File: config.mk
export PLATFORM = ihp-sg13g2
export DESIGN_NAME = vga_rx_monitor
export DESIGN_NICKNAME = d
export VERILOG_FILES = /design/src/rtl/vga_rx_monitor.sv
export SDC_FILE = /design/constraint.sdc
export NUM_CORES = 1
export LEC_CHECK = 0
export BUFFER_PORTS_ARGS = -buffer_cell sg13g2_buf_2
export CORE_MARGIN = 24
export CORE_UTILIZATION = 27
export DETAILED_ROUTE_END_ITERATION = 7
export PLACE_DENSITY_LB_ADDON = 0.12
export SYNTH_ARGS = -nofsm -noshare
export SYNTH_HDL_FRONTEND = slang
export SYNTH_SLANG_ARGS = --single-unit
File: constraint.sdc
create_clock -name iClk -period 3.7 [get_ports iClk]
set_input_delay 0.37 -clock iClk [delete_from_list [all_inputs] [get_ports iClk]]
set_output_delay 0.37 -clock iClk [all_outputs]
set_load 0.05 [all_outputs]
File: src/rtl/vga_rx_monitor.sv
// Receive-side VGA timing monitor: recovers line/frame timing from sync edges, reports totals,
// lock state, active-pixel coordinates and a per-frame pixel checksum.
module vga_rx_monitor #(
   parameter int unsigned SYNC_POL = 0,
   parameter int unsigned H_START  = 144,
   parameter int unsigned H_ACTIVE = 640,
   parameter int unsigned V_START  = 35,
   parameter int unsigned V_ACTIVE = 480,
   parameter int unsigned CNT_W    = 12
) (
   input  logic             iClk,
   input  logic             iNRst,
   input  logic             iPixEn,
   input  logic             iHSync,
   input  logic             iVSync,
   input  logic [7:0]       iRGB,
   output logic             oPixValid,
   output logic [CNT_W-1:0] oPixX,
   output logic [CNT_W-1:0] oPixY,
   output logic [7:0]       oPixData,
   output logic [CNT_W-1:0] oHTotal,
   output logic [CNT_W-1:0] oVTotal,
   output logic [31:0]      oFrameSum,
   output logic [19:0]      oPixCount,
   output logic             oFrameDone,
   output logic             oLocked,
   output logic             oSyncLost
);

   localparam logic [CNT_W-1:0] CntMax  = '1;
   localparam logic             SyncLvl = (SYNC_POL != 0);

   typedef enum logic [1:0] {StSearch, StMeasure, StCheck, StLocked} state_e;

   // Input stage
   logic       pix_en_q, hs_q, vs_q;
   logic [7:0] rgb_q;

   always_ff @(posedge iClk or negedge iNRst) begin
      if (!iNRst) begin
         pix_en_q <= 1'b0;
         hs_q     <= 1'b0;
         vs_q     <= 1'b0;
         rgb_q    <= '0;
      end else begin
         pix_en_q <= iPixEn;
         hs_q     <= iHSync;
         vs_q     <= iVSync;
         rgb_q    <= iRGB;
      end
   end

   // Timing recovery stage
   logic             hs_prev_q, hs_prev_d;
   logic             vs_ls_q, vs_ls_d;
   logic [CNT_W-1:0] pix_idx_q, pix_idx_d;
   logic [CNT_W-1:0] line_idx_q, line_idx_d;
   logic [CNT_W-1:0] ref_len_q, ref_len_d;
   logic             have_len_q, have_len_d;
   logic             cons_q, cons_d;
   logic             ev_q, ev_d;
   logic             bnd_q, bnd_d;
   logic             sat_q, sat_d;
   logic             frame_ok_q, frame_ok_d;
   logic [CNT_W-1:0] frame_len_q, frame_len_d;
   logic [CNT_W-1:0] frame_lines_q, frame_lines_d;
   logic [7:0]       rgb_b_q, rgb_b_d;

   logic             hs_act, vs_act, line_start, frame_start, pix_sat, line_sat;
   logic [CNT_W-1:0] line_len;

   assign hs_act      = (hs_q == SyncLvl);
   assign vs_act      = (vs_q == SyncLvl);
   assign line_start  = pix_en_q & hs_act & ~hs_prev_q;
   assign frame_start = line_start & vs_act & ~vs_ls_q;
   assign line_len    = pix_idx_q + CNT_W'(1);
   // Saturation fires only on the increment that reaches the ceiling, so it pulses once
   assign pix_sat     = pix_en_q & ~line_start & (pix_idx_q == CntMax - CNT_W'(1));
   assign line_sat    = line_start & ~frame_start & (line_idx_q == CntMax - CNT_W'(1));

   always_comb begin
      hs_prev_d     = hs_prev_q;
      vs_ls_d       = vs_ls_q;
      pix_idx_d     = pix_idx_q;
      line_idx_d    = line_idx_q;
      ref_len_d     = ref_len_q;
      have_len_d    = have_len_q;
      cons_d        = cons_q;
      frame_ok_d    = frame_ok_q;
      frame_len_d   = frame_len_q;
      frame_lines_d = frame_lines_q;
      rgb_b_d       = rgb_b_q;
      ev_d          = pix_en_q;
      bnd_d         = frame_start;
      sat_d         = pix_sat | line_sat;
      if (pix_en_q) begin
         hs_prev_d = hs_act;
         rgb_b_d   = rgb_q;
         if (line_start) begin
            pix_idx_d = '0;
            vs_ls_d   = vs_act;
            if (frame_start) begin
               line_idx_d    = '0;
               frame_ok_d    = cons_q & (~have_len_q | (line_len == ref_len_q));
               frame_len_d   = line_len;
               frame_lines_d = line_idx_q + CNT_W'(1);
               cons_d        = 1'b1;
               have_len_d    = 1'b0;
            end else begin
               if (line_idx_q != CntMax) line_idx_d = line_idx_q + CNT_W'(1);
               if (!have_len_q) begin
                  ref_len_d  = line_len;
                  have_len_d = 1'b1;
               end else if (line_len != ref_len_q) begin
                  cons_d = 1'b0;
               end
            end
         end else if (pix_idx_q != CntMax) begin
            pix_idx_d = pix_idx_q + CNT_W'(1);
         end
      end
   end

   always_ff @(posedge iClk or negedge iNRst) begin
      if (!iNRst) begin
         hs_prev_q     <= 1'b0;
         vs_ls_q       <= 1'b0;
         pix_idx_q     <= '0;
         line_idx_q    <= '0;
         ref_len_q     <= '0;
         have_len_q    <= 1'b0;
         cons_q        <= 1'b1;
         ev_q          <= 1'b0;
         bnd_q         <= 1'b0;
         sat_q         <= 1'b0;
         frame_ok_q    <= 1'b0;
         frame_len_q   <= '0;
         frame_lines_q <= '0;
         rgb_b_q       <= '0;
      end else begin
         hs_prev_q     <= hs_prev_d;
         vs_ls_q       <= vs_ls_d;
         pix_idx_q     <= pix_idx_d;
         line_idx_q    <= line_idx_d;
         ref_len_q     <= ref_len_d;
         have_len_q    <= have_len_d;
         cons_q        <= cons_d;
         ev_q          <= ev_d;
         bnd_q         <= bnd_d;
         sat_q         <= sat_d;
         frame_ok_q    <= frame_ok_d;
         frame_len_q   <= frame_len_d;
         frame_lines_q <= frame_lines_d;
         rgb_b_q       <= rgb_b_d;
      end
   end

   // Lock FSM, accumulation and output stage
   state_e           state_q, state_d;
   logic [31:0]      run_sum_q, run_sum_d;
   logic [19:0]      run_cnt_q, run_cnt_d;
   logic             pix_valid_q, pix_valid_d;
   logic [CNT_W-1:0] pix_x_q, pix_x_d, pix_y_q, pix_y_d;
   logic [7:0]       pix_data_q, pix_data_d;
   logic [CNT_W-1:0] htotal_q, htotal_d, vtotal_q, vtotal_d;
   logic [31:0]      frame_sum_q, frame_sum_d;
   logic [19:0]      pix_count_q, pix_count_d;
   logic             frame_done_q, frame_done_d;
   logic             locked_q, locked_d;
   logic             sync_lost_q, sync_lost_d;

   logic in_h, in_v, act, lost, match;

   assign in_h  = (32'(pix_idx_q) >= H_START) && (32'(pix_idx_q) < H_START + H_ACTIVE);
   assign in_v  = (32'(line_idx_q) >= V_START) && (32'(line_idx_q) < V_START + V_ACTIVE);
   assign act   = ev_q & in_h & in_v;
   assign lost  = sat_q & ~bnd_q;
   // Reference is the pair latched at the previous boundary
   assign match = frame_ok_q & (frame_len_q == htotal_q) & (frame_lines_q == vtotal_q);

   always_comb begin
      state_d      = state_q;
      run_sum_d    = (bnd_q | lost) ? 32'd0 : run_sum_q;
      run_cnt_d    = (bnd_q | lost) ? 20'd0 : run_cnt_q;
      pix_valid_d  = act;
      pix_x_d      = pix_x_q;
      pix_y_d      = pix_y_q;
      pix_data_d   = pix_data_q;
      htotal_d     = htotal_q;
      vtotal_d     = vtotal_q;
      frame_sum_d  = frame_sum_q;
      pix_count_d  = pix_count_q;
      frame_done_d = 1'b0;
      sync_lost_d  = 1'b0;
      if (act) begin
         pix_x_d    = pix_idx_q - CNT_W'(H_START);
         pix_y_d    = line_idx_q - CNT_W'(V_START);
         pix_data_d = rgb_b_q;
         if (!lost) begin
            run_sum_d = run_sum_d + {24'd0, rgb_b_q};
            run_cnt_d = run_cnt_d + 20'd1;
         end
      end
      if (bnd_q) begin
         if (state_q != StSearch) begin
            htotal_d     = frame_len_q;
            vtotal_d     = frame_lines_q;
            frame_sum_d  = run_sum_q;
            pix_count_d  = run_cnt_q;
            frame_done_d = 1'b1;
         end
         unique case (state_q)
            StSearch:  state_d = StMeasure;
            StMeasure: state_d = frame_ok_q ? StCheck : StMeasure;
            StCheck:   state_d = match ? StLocked : StMeasure;
            StLocked:  state_d = match ? StLocked : StMeasure;
         endcase
      end else if (lost) begin
         state_d     = StSearch;
         sync_lost_d = 1'b1;
      end
      locked_d = (state_d == StLocked);
   end

   always_ff @(posedge iClk or negedge iNRst) begin
      if (!iNRst) begin
         state_q      <= StSearch;
         run_sum_q    <= '0;
         run_cnt_q    <= '0;
         pix_valid_q  <= 1'b0;
         pix_x_q      <= '0;
         pix_y_q      <= '0;
         pix_data_q   <= '0;
         htotal_q     <= '0;
         vtotal_q     <= '0;
         frame_sum_q  <= '0;
         pix_count_q  <= '0;
         frame_done_q <= 1'b0;
         locked_q     <= 1'b0;
         sync_lost_q  <= 1'b0;
      end else begin
         state_q      <= state_d;
         run_sum_q    <= run_sum_d;
         run_cnt_q    <= run_cnt_d;
         pix_valid_q  <= pix_valid_d;
         pix_x_q      <= pix_x_d;
         pix_y_q      <= pix_y_d;
         pix_data_q   <= pix_data_d;
         htotal_q     <= htotal_d;
         vtotal_q     <= vtotal_d;
         frame_sum_q  <= frame_sum_d;
         pix_count_q  <= pix_count_d;
         frame_done_q <= frame_done_d;
         locked_q     <= locked_d;
         sync_lost_q  <= sync_lost_d;
      end
   end

   assign oPixValid  = pix_valid_q;
   assign oPixX      = pix_x_q;
   assign oPixY      = pix_y_q;
   assign oPixData   = pix_data_q;
   assign oHTotal    = htotal_q;
   assign oVTotal    = vtotal_q;
   assign oFrameSum  = frame_sum_q;
   assign oPixCount  = pix_count_q;
   assign oFrameDone = frame_done_q;
   assign oLocked    = locked_q;
   assign oSyncLost  = sync_lost_q;

endmodule

==> qor.json, run 1 <==
{
  "status": {
    "status": "finished, final reports clean"
  },
  "sta": {
    "slew_headroom_pct": 79.3,
    "rsz0062_at_grt": "no",
    "drv_fanout": 0,
    "maxClockFrequency_mhz": 412,
    "finalSetupViolations": 0,
    "hold_slack_ps": 193,
    "finClkSkew_ps": 6.17,
    "hold_viol": 0,
    "worst-slew-pin-transition_ps": 519,
    "drv_slew": 0,
    "period_utilisation_layout_pct": 65.5,
    "finalCriticalPeriod_ps": 2430,
    "fin_tns_setup_ps": 0
  },
  "critical_path": {
    "setup.worst_path.end_class": "flip-flop",
    "startpoint_to_endpoint_class_of_the_critical_path": "reg -> reg",
    "rr_worst_depth": 10,
    "worstReg2RegEnd": "run_sum_q[31]$_DFF_PN0_",
    "path_cells": "buf_1 -> nand2_1 -> a221oi_1 -> a221oi_1 -> o21ai_1 -> a21oi_2 -> buf_1 -> buf_1 -> nor4_2 -> mux2_1",
    "crit_fanout": 8,
    "crit_path_start_kind": "flip-flop",
    "r2r_slack_ps": 1270,
    "max_stage_delay_ps": 300,
    "arrival_ps": 2570,
    "worst_path_max_delay_cell": "sg13g2_a221oi_1",
    "worstPathRequired_ps": 3850,
    "cp_common_cell": "sg13g2_buf_1",
    "crit-reg2reg-launch": "rgb_b_q[2]$_DFFE_PN0P_"
  },
  "placement": {
    "number_of_i_o_port_buffers": 124,
    "place_area_um2": 23200,
    "numPlacedInstances": 1320,
    "detailed_place_hpwl_mm": 35.0,
    "place_congestion": 0.494
  },
  "synth": {
    "postSynthAreaPerCell_um2": 18.9,
    "seq_area_frac_synth_pct": 56.2,
    "syn-cell-area_um2": 22100,
    "share_of_yosys_cell_area_claimed_by_the_top_area_cell_type_pct": 56.2,
    "netlist.top_cell.by_area": "sg13g2_dfrbpq_1",
    "ys.warnings.count": 1,
    "synth_nets": 1182,
    "synth_ff_type": "sg13g2_dfrbpq_1",
    "synth_commonest_cells": "253 x sg13g2_dfrbpq_1, 112 x sg13g2_o21ai_1, 110 x sg13g2_nand2_1, 104 x sg13g2_nor2_1, 99 x sg13g2_mux2_1",
    "netlist_instances": 1169,
    "yosys.cell_count.top_type": "sg13g2_dfrbpq_1",
    "yosys-top-cells-area": "sg13g2_dfrbpq_1 56%, sg13g2_mux2_1 8.1%, sg13g2_o21ai_1 4.6%",
    "postSynthRegisterBits": 253,
    "netlist-cell-type-count": 35
  },
  "clocking": {
    "cts_bufs_inserted": 41,
    "clock-root-buffer": "sg13g2_buf_16",
    "clockBufferDepth": 3,
    "worstSkewPairLatency_ps": 260,
    "htree_num_levels": 3,
    "cts.repair.resized": 0,
    "cts_hold_repair.buffers": 0,
    "clkSinkCount": 253,
    "cts_setup_buffers": 0,
    "clk_pin_slew_ps": 30,
    "cts_tree": "done"
  },
  "final_layout": {
    "area_growth_pct": 13.5,
    "final-instance-count-excl-fill": 1362,
    "finish.instance_area_um2": 25100,
    "nNetsFinal": 1376,
    "layout-drive-gt1-share_pct": 14.1,
    "antenna_cells_inserted": 0
  },
  "power_and_ir_drop": {
    "power_mw": 7.12,
    "power_switching_mw": 1.30,
    "power.share.combinational_pct": 7.8,
    "switching_share_pct": 18.3,
    "total_leakage_power_nw": 3560,
    "intPower_mw": 5.81,
    "share_seq_of_total_power_pct": 57.2,
    "clock_power_share_pct": 35.0,
    "irDropWorstVdd_uv": 4460,
    "power.density_nw_per_um2": 284
  },
  "worst_hold_path": {
    "hold_depth": 1,
    "holdCritStartpoint": "iRGB[1]",
    "hp-class": "in -> reg",
    "hold-path-endpoint": "rgb_q[1]$_DFF_PN0_"
  },
  "detailed_routing": {
    "drt_via_density": 6.26,
    "postRouteWirelength_mm": 45.5,
    "firstDrtPassIters": 4,
    "drtAntennaViolNets": 0,
    "drt_iter0_drc": 318,
    "vias": 8530,
    "drt_drc_violations_left": 0,
    "avgRoutedWirePerCell_um": 33.4
  },
  "floorplan": {
    "coreArea_um2": 79900,
    "floorplan.initialDensity_pct": 27.6,
    "site_row_count": 74,
    "horizontal_extent_of_the_die_um": 334,
    "die-height_um": 334,
    "num_io_pins": 125,
    "floorplan.die_area_um2": 111000,
    "tapcell.inserted": 0
  },
  "global_routing": {
    "globalRoute.totalOverflow": 0,
    "first_global_vias": 9172,
    "grt_pass1_wl_mm": 68.8,
    "initial_antenna_violation_count": 0,
    "maximum_number_of_pins_on_one_net_before_global_route_repair": 9,
    "grt_util_all_layers_pct": 5.38
  },
  "job": {
    "max-cap-violations": 0
  }
}
[critical path: cells and delay by family, from the launching register on]
kind,cells,cell delay (ps)
buffers and inverters,3,580
DFF,1,200
and+or+nand+nor,2,300
AOI/OAI and AO/OA,4,1050
muxes,1,180
[worst max path at each step]
stage / start / to / slack [ps] / cells past startpoint
floorplan: rgb_b_q[0]$_DFFE_PN0P_ / run_sum_q[17]$_DFF_PN0_ / 1970 / 11
global placement: rgb_b_q[2]$_DFFE_PN0P_ / run_sum_q[31]$_DFF_PN0_ / 1350 / 10
detailed placement: rgb_b_q[2]$_DFFE_PN0P_ / run_sum_q[31]$_DFF_PN0_ / 1280 / 10
CTS: rgb_b_q[2]$_DFFE_PN0P_ / run_sum_q[31]$_DFF_PN0_ / 1290 / 10
global route: rgb_b_q[2]$_DFFE_PN0P_ / run_sum_q[31]$_DFF_PN0_ / 1090 / 10
finish: rgb_b_q[2]$_DFFE_PN0P_ / run_sum_q[31]$_DFF_PN0_ / 1270 / 10
[layer usage]
metal / routed length (um) / share of wire, % / up-vias / global-route usage, %
Metal1: - / - / 4543 / -
Metal2: 23400 / 51 / 3928 / 12.5
Metal3: 21600 / 47 / 59 / 9.29
Metal4: 544 / 1.2 / 0 / 0
Metal5: 0 / 0 / - / 0
[power by group through the flow]
stage | logic (mW) | registers [mW] | clock network (mW)
final | 0.558 | 4.07 | 2.49
after global routing | 0.627 | 4.09 | 2.64
after CTS | 0.573 | 4.07 | 2.54
after detailed placement | 0.572 | 4.10 | 0
after global placement | 0.570 | 4.10 | 0
after floorplan | 0.357 | 4.10 | 0
[layout make-up]
| class | count | area, um^2 |
|---|---|---|
| repair buffers | 245 | 2010 |
| multi-input cells | 785 | 8570 |
| fillers | 5197 | 54800 |
| clock buffers | 42 | 1880 |
| inverters | 37 | 203 |
| flip-flops and latches | 253 | 12400 |
[per-stage QoR]
stage / utilization, % / setup slack, ps
floorplan: - / 1970
global route: 31.4 / 1090
global placement: 29.0 / 1350
finish: 31.4 / 1270
detailed placement: 29.0 / 1280
CTS: 31.4 / 1290
[layout by cell type (no fill, tap or decap), types with 17 or more instances in the layout]
master,instances
sg13g2_buf_2,126
sg13g2_buf_1,119
sg13g2_xnor2_1,51
sg13g2_nor3_1,21
sg13g2_nand4_1,24
sg13g2_dfrbpq_1,253
sg13g2_nand2b_1,17
sg13g2_and2_1,37
sg13g2_xor2_1,41
sg13g2_nor2_1,104
sg13g2_nor4_1,17
sg13g2_inv_1,36
sg13g2_a21oi_1,40
sg13g2_mux2_1,99
sg13g2_nand2_1,110
sg13g2_o21ai_1,112
sg13g2_buf_16,41
sg13g2_nand3_1,21
[state kept, by name, indices dropped and copies added (netlist names), 2 cells and up]
signal,flops
rgb_q,8
oFrameSum,32
oPixX,12
run_cnt_q,20
oVTotal,12
state_q,2
oPixCount,20
oPixY,12
pix_idx_q,12
line_idx_q,12
oPixData,8
oHTotal,12
frame_len_q,12
frame_lines_q,12
ref_len_q,12
rgb_b_q,8
run_sum_q,32
[cells by family after synthesis]
| family | Yosys count | share of synthesized area, % |
|---|---|---|
| xor gates and xnor gates | 92 | 6.05 |
| and+or+nand+nor | 420 | 17.2 |
| buffers and inverters | 131 | 5.02 |
| AOI/OAI and AO/OA | 174 | 7.48 |
| muxes | 99 | 8.14 |
| DFF | 253 | 56.2 |
Power figures use the tool's default switching activity.
==> inputs of run 2 (changes only) <==
- clock period: 3.7 -> 2.2 ns (I/O delays scaled with it)
==> run 2 against run 1 <==
Clock-buffer cell count unchanged. Worst setup slack worse by 1100 ps. Register-to-register slack lost 1100 ps. Clock skew fell by 1.0 ps. Combinational power grew 75%. Non-clock buffer count is 43 higher. Highest routed layer unchanged. Wire length up 2.5%. Fmax grew 22%. Via count up 1.2%. Final area up 1.7%. Sequential power is 68% higher.
==> qor.json, run 2 (synthesis results as in run 1) <==
{
  "critical_path": {
    "worstReg2RegEnd": "run_sum_q[20]$_DFF_PN0_",
    "worstPathRequired": {"value": 2350, "unit": "ps", "change": "-1500 ps"},
    "critical_path.n_buffers_inverters": {"value": 2, "change": "-1"},
    "crit-reg2reg-launch": "pix_idx_q[6]$_DFFE_PN0P_",
    "setup.worst_path.end_class": "flip-flop",
    "r2r_slack": {"value": 210, "unit": "ps", "change": "-1060 ps"},
    "rr_worst_depth": {"value": 9, "change": "-1"},
    "path_cells": "nor4_1 -> nand3b_1 -> nand4_1 -> a21o_1 -> inv_2 -> nand2_2 -> buf_1 -> nor4_2 -> mux2_1",
    "critical_path.top_delay_family": "simple AND/OR/NAND/NOR gates",
    "arrival": {"value": 2130, "unit": "ps", "change": "-440 ps"},
    "instance_count_on_the_critical_path": {"value": 9, "change": "-1"},
    "max_stage_delay": {"value": 280, "unit": "ps", "change": "-20 ps"},
    "startpoint_to_endpoint_class_of_the_critical_path": "reg -> reg",
    "crit_fanout": {"value": 8, "change": "unchanged"},
    "crit_path_start_kind": "flip-flop",
    "worst_path_max_delay_cell": "sg13g2_a21o_1"
  },
  "sta": {
    "slew_headroom": {"value": 80.7, "unit": "%", "change": "+1.4 points"},
    "worst-slew-pin-transition": {"value": 484, "unit": "ps", "change": "-35.1 ps"},
    "finalCriticalPeriod": {"value": 1990, "unit": "ps", "change": "-438 ps"},
    "period_utilisation_layout": {"value": 90.3, "unit": "%", "change": "+25 points"},
    "fin_tns_setup": {"value": 0, "unit": "ps", "change": "unchanged"},
    "rsz0062_at_grt": "no",
    "drv_fanout": {"value": 0, "change": "unchanged"},
    "finClkSkew": {"value": 5.13, "unit": "ps", "change": "-1.04 ps"},
    "maxClockFrequency": {"value": 503, "unit": "MHz", "change": "+22%"},
    "finalSetupViolations": {"value": 0, "change": "unchanged"},
    "hold_viol": {"value": 0, "change": "unchanged"},
    "drv_slew": {"value": 0, "change": "unchanged"}
  },
  "global_routing": {
    "globalRoute.totalOverflow": {"value": 0, "change": "unchanged"},
    "grt_util_all_layers": {"value": 5.50, "unit": "%", "change": "+0.12 points"},
    "grt_pass1_wl": {"value": 70.6, "unit": "mm", "change": "+2.6%"},
    "initial_antenna_violation_count": {"value": 0, "change": "unchanged"},
    "first_global_vias": {"value": 9434, "change": "+2.9%"},
    "maximum_number_of_pins_on_one_net_before_global_route_repair": {"value": 9, "change": "unchanged"}
  },
  "final_layout": {
    "final.fill_count": {"value": 5207, "change": "+0.19%"},
    "antenna_cells_inserted": {"value": 0, "change": "unchanged"},
    "layout-drive-gt1-share": {"value": 14.3, "unit": "%", "change": "+0.21 points"},
    "finish.instance_area": {"value": 25500, "unit": "um^2", "change": "+1.7%"},
    "nNetsFinal": {"value": 1419, "change": "+3.1%"},
    "area_growth_pct": 15.5,
    "layout_common_cells": "253 x sg13g2_dfrbpq_1, 142 x sg13g2_buf_1, 134 x sg13g2_buf_2, 112 x sg13g2_o21ai_1, 110 x sg13g2_nand2_1",
    "layout_commonest_cell": "sg13g2_dfrbpq_1"
  },
  "floorplan": {
    "coreArea": {"value": 79900, "unit": "um^2", "change": "unchanged"},
    "site_row_count": {"value": 74, "change": "unchanged"},
    "floorplan.die_area": {"value": 111000, "unit": "um^2", "change": "unchanged"},
    "die-height": {"value": 334, "unit": "um", "change": "unchanged"},
    "floorplan.initialDensity": {"value": 27.6, "unit": "%", "change": "unchanged"},
    "horizontal_extent_of_the_die": {"value": 334, "unit": "um", "change": "unchanged"},
    "num_io_pins": {"value": 125, "change": "unchanged"},
    "tapcell.inserted": {"value": 0, "change": "unchanged"}
  },
  "clocking": {
    "clock-root-buffer": "sg13g2_buf_16",
    "htree_num_levels": {"value": 3, "change": "unchanged"},
    "clockBufferDepth": {"value": 3, "change": "unchanged"},
    "cts_bufs_inserted": {"value": 41, "change": "unchanged"},
    "clk_pin_slew": {"value": 30, "unit": "ps", "change": "about the same"},
    "worstSkewPairLatency": {"value": 260, "unit": "ps", "change": "about the same"},
    "cts.repair.resized": {"value": 0, "change": "unchanged"},
    "clkSinkCount": {"value": 253, "change": "unchanged"},
    "cts_tree": "done"
  },
  "job": {
    "max-cap-violations": {"value": 0, "change": "unchanged"}
  },
  "power_and_ir_drop": {
    "power.share.combinational": {"value": 8.1, "unit": "%", "change": "+0.3 points"},
    "total_leakage_power": {"value": 3540, "unit": "nW", "change": "-0.80%"},
    "share_seq_of_total_power": {"value": 56.9, "unit": "%", "change": "-0.3 points"},
    "irDropWorstVdd": {"value": 11400, "unit": "uV", "change": "+160%"},
    "switching_share": {"value": 18.5, "unit": "%", "change": "+0.21 points"},
    "power_switching": {"value": 2.22, "unit": "mW", "change": "+71%"},
    "clock_power_share": {"value": 35.0, "unit": "%", "change": "about the same"},
    "intPower": {"value": 9.79, "unit": "mW", "change": "+68%"},
    "power.density": {"value": 471, "unit": "nW/um^2", "change": "+66%"}
  },
  "worst_hold_path": {
    "hp-class": "in -> async"
  },
  "detailed_routing": {
    "vias": {"value": 8632, "change": "+1.2%"},
    "avgRoutedWirePerCell": {"value": 33.2, "unit": "um", "change": "-0.60%"},
    "drt_drc_violations_left": {"value": 0, "change": "unchanged"},
    "drt_via_density": {"value": 6.14, "change": "-1.9%"},
    "postRouteWirelength": {"value": 46.7, "unit": "mm", "change": "+2.5%"},
    "drtAntennaViolNets": {"value": 0, "change": "unchanged"},
    "drt_iter0_drc": {"value": 351, "change": "+10%"},
    "firstDrtPassIters": {"value": 4, "change": "unchanged"}
  },
  "placement": {
    "detailed_place_hpwl": {"value": 36.0, "unit": "mm", "change": "+3.0%"},
    "number_of_i_o_port_buffers": {"value": 124, "change": "unchanged"},
    "place_area": {"value": 23400, "unit": "um^2", "change": "+1.1%"},
    "place_congestion": {"value": 0.493, "change": "-0.10%"}
  },
  "status": {
    "status": "finished, final reports clean"
  }
}
[run 2: changes by cell type in the layout (fill, tap and decap cells not counted)]
| cell | change |
|---|---|
| sg13g2_buf_1 | +23 |
| sg13g2_dlygate4sd3_1 | +11 |
| sg13g2_buf_2 | +8 |
| sg13g2_buf_4 | +1 |
[run 2: stage by stage]
stage	power (mW)	instances	setup WS [ps]	util (%)	hold WS [ps]
floorplan	7.49	1169	470	-	192
global placement	7.87	1352	253	29.3	264
detailed placement	7.88	1352	217	29.3	264
CTS	12.1	1404	211	31.9	0.000444
global route	12.4	1405	65.4	31.9	192
finish	12.0	1405	212	31.9	210
[run 2: cell type report]
type	count	area, um^2	share of cell area, %
Sequential cell	253	12400	48.6
Clock buffer	42	1880	7.39
Timing Repair Buffer	288	2440	9.57
Multi-Input combinational cell	785	8570	33.6
Inverter	37	203	0.797
[run 2: metal layers]
layer / up-vias / global-route usage [%] / wire length (um)
Metal1: 4632 / - / -
Metal2: 3940 / 12.7 / 24000
Metal3: 60 / 9.54 / 22200
Metal4: 0 / 0 / 472
Metal5: - / 0 / 0
[run 2: how the worst max path moves through the flow]
stage / slack, ps / from / end
2_1_floorplan: 470 / rgb_b_q[0]$_DFFE_PN0P_ / run_sum_q[17]$_DFF_PN0_
3_3_place_gp: 250 / pix_idx_q[6]$_DFFE_PN0P_ / run_cnt_q[2]$_DFF_PN0_
3_5_place_dp: 220 / pix_idx_q[6]$_DFFE_PN0P_ / run_sum_q[20]$_DFF_PN0_
4_1_cts: 210 / pix_idx_q[6]$_DFFE_PN0P_ / run_cnt_q[2]$_DFF_PN0_
5_1_grt: 70 / pix_idx_q[6]$_DFFE_PN0P_ / run_cnt_q[4]$_DFF_PN0_
6_report: 210 / pix_idx_q[6]$_DFFE_PN0P_ / run_sum_q[20]$_DFF_PN0_
[run 2: repair_timing]
action                                  CTS  global route
setup buffers                             0             0
endpoints found under the setup margin    0             0
hold buffers                             10             1
hold endpoints to repair                 10             1
[run 2: power by group through the flow]
| stage | Sequential [mW] | Combinational, mW | Clock [mW] |
|---|---|---|---|
| after floorplan | 6.89 | 0.601 | 0 |
| after global placement | 6.89 | 0.978 | 0 |
| after detailed placement | 6.89 | 0.989 | 0 |
| after CTS | 6.85 | 1.00 | 4.28 |
| after global routing | 6.88 | 1.09 | 4.47 |
| final | 6.84 | 0.976 | 4.20 |
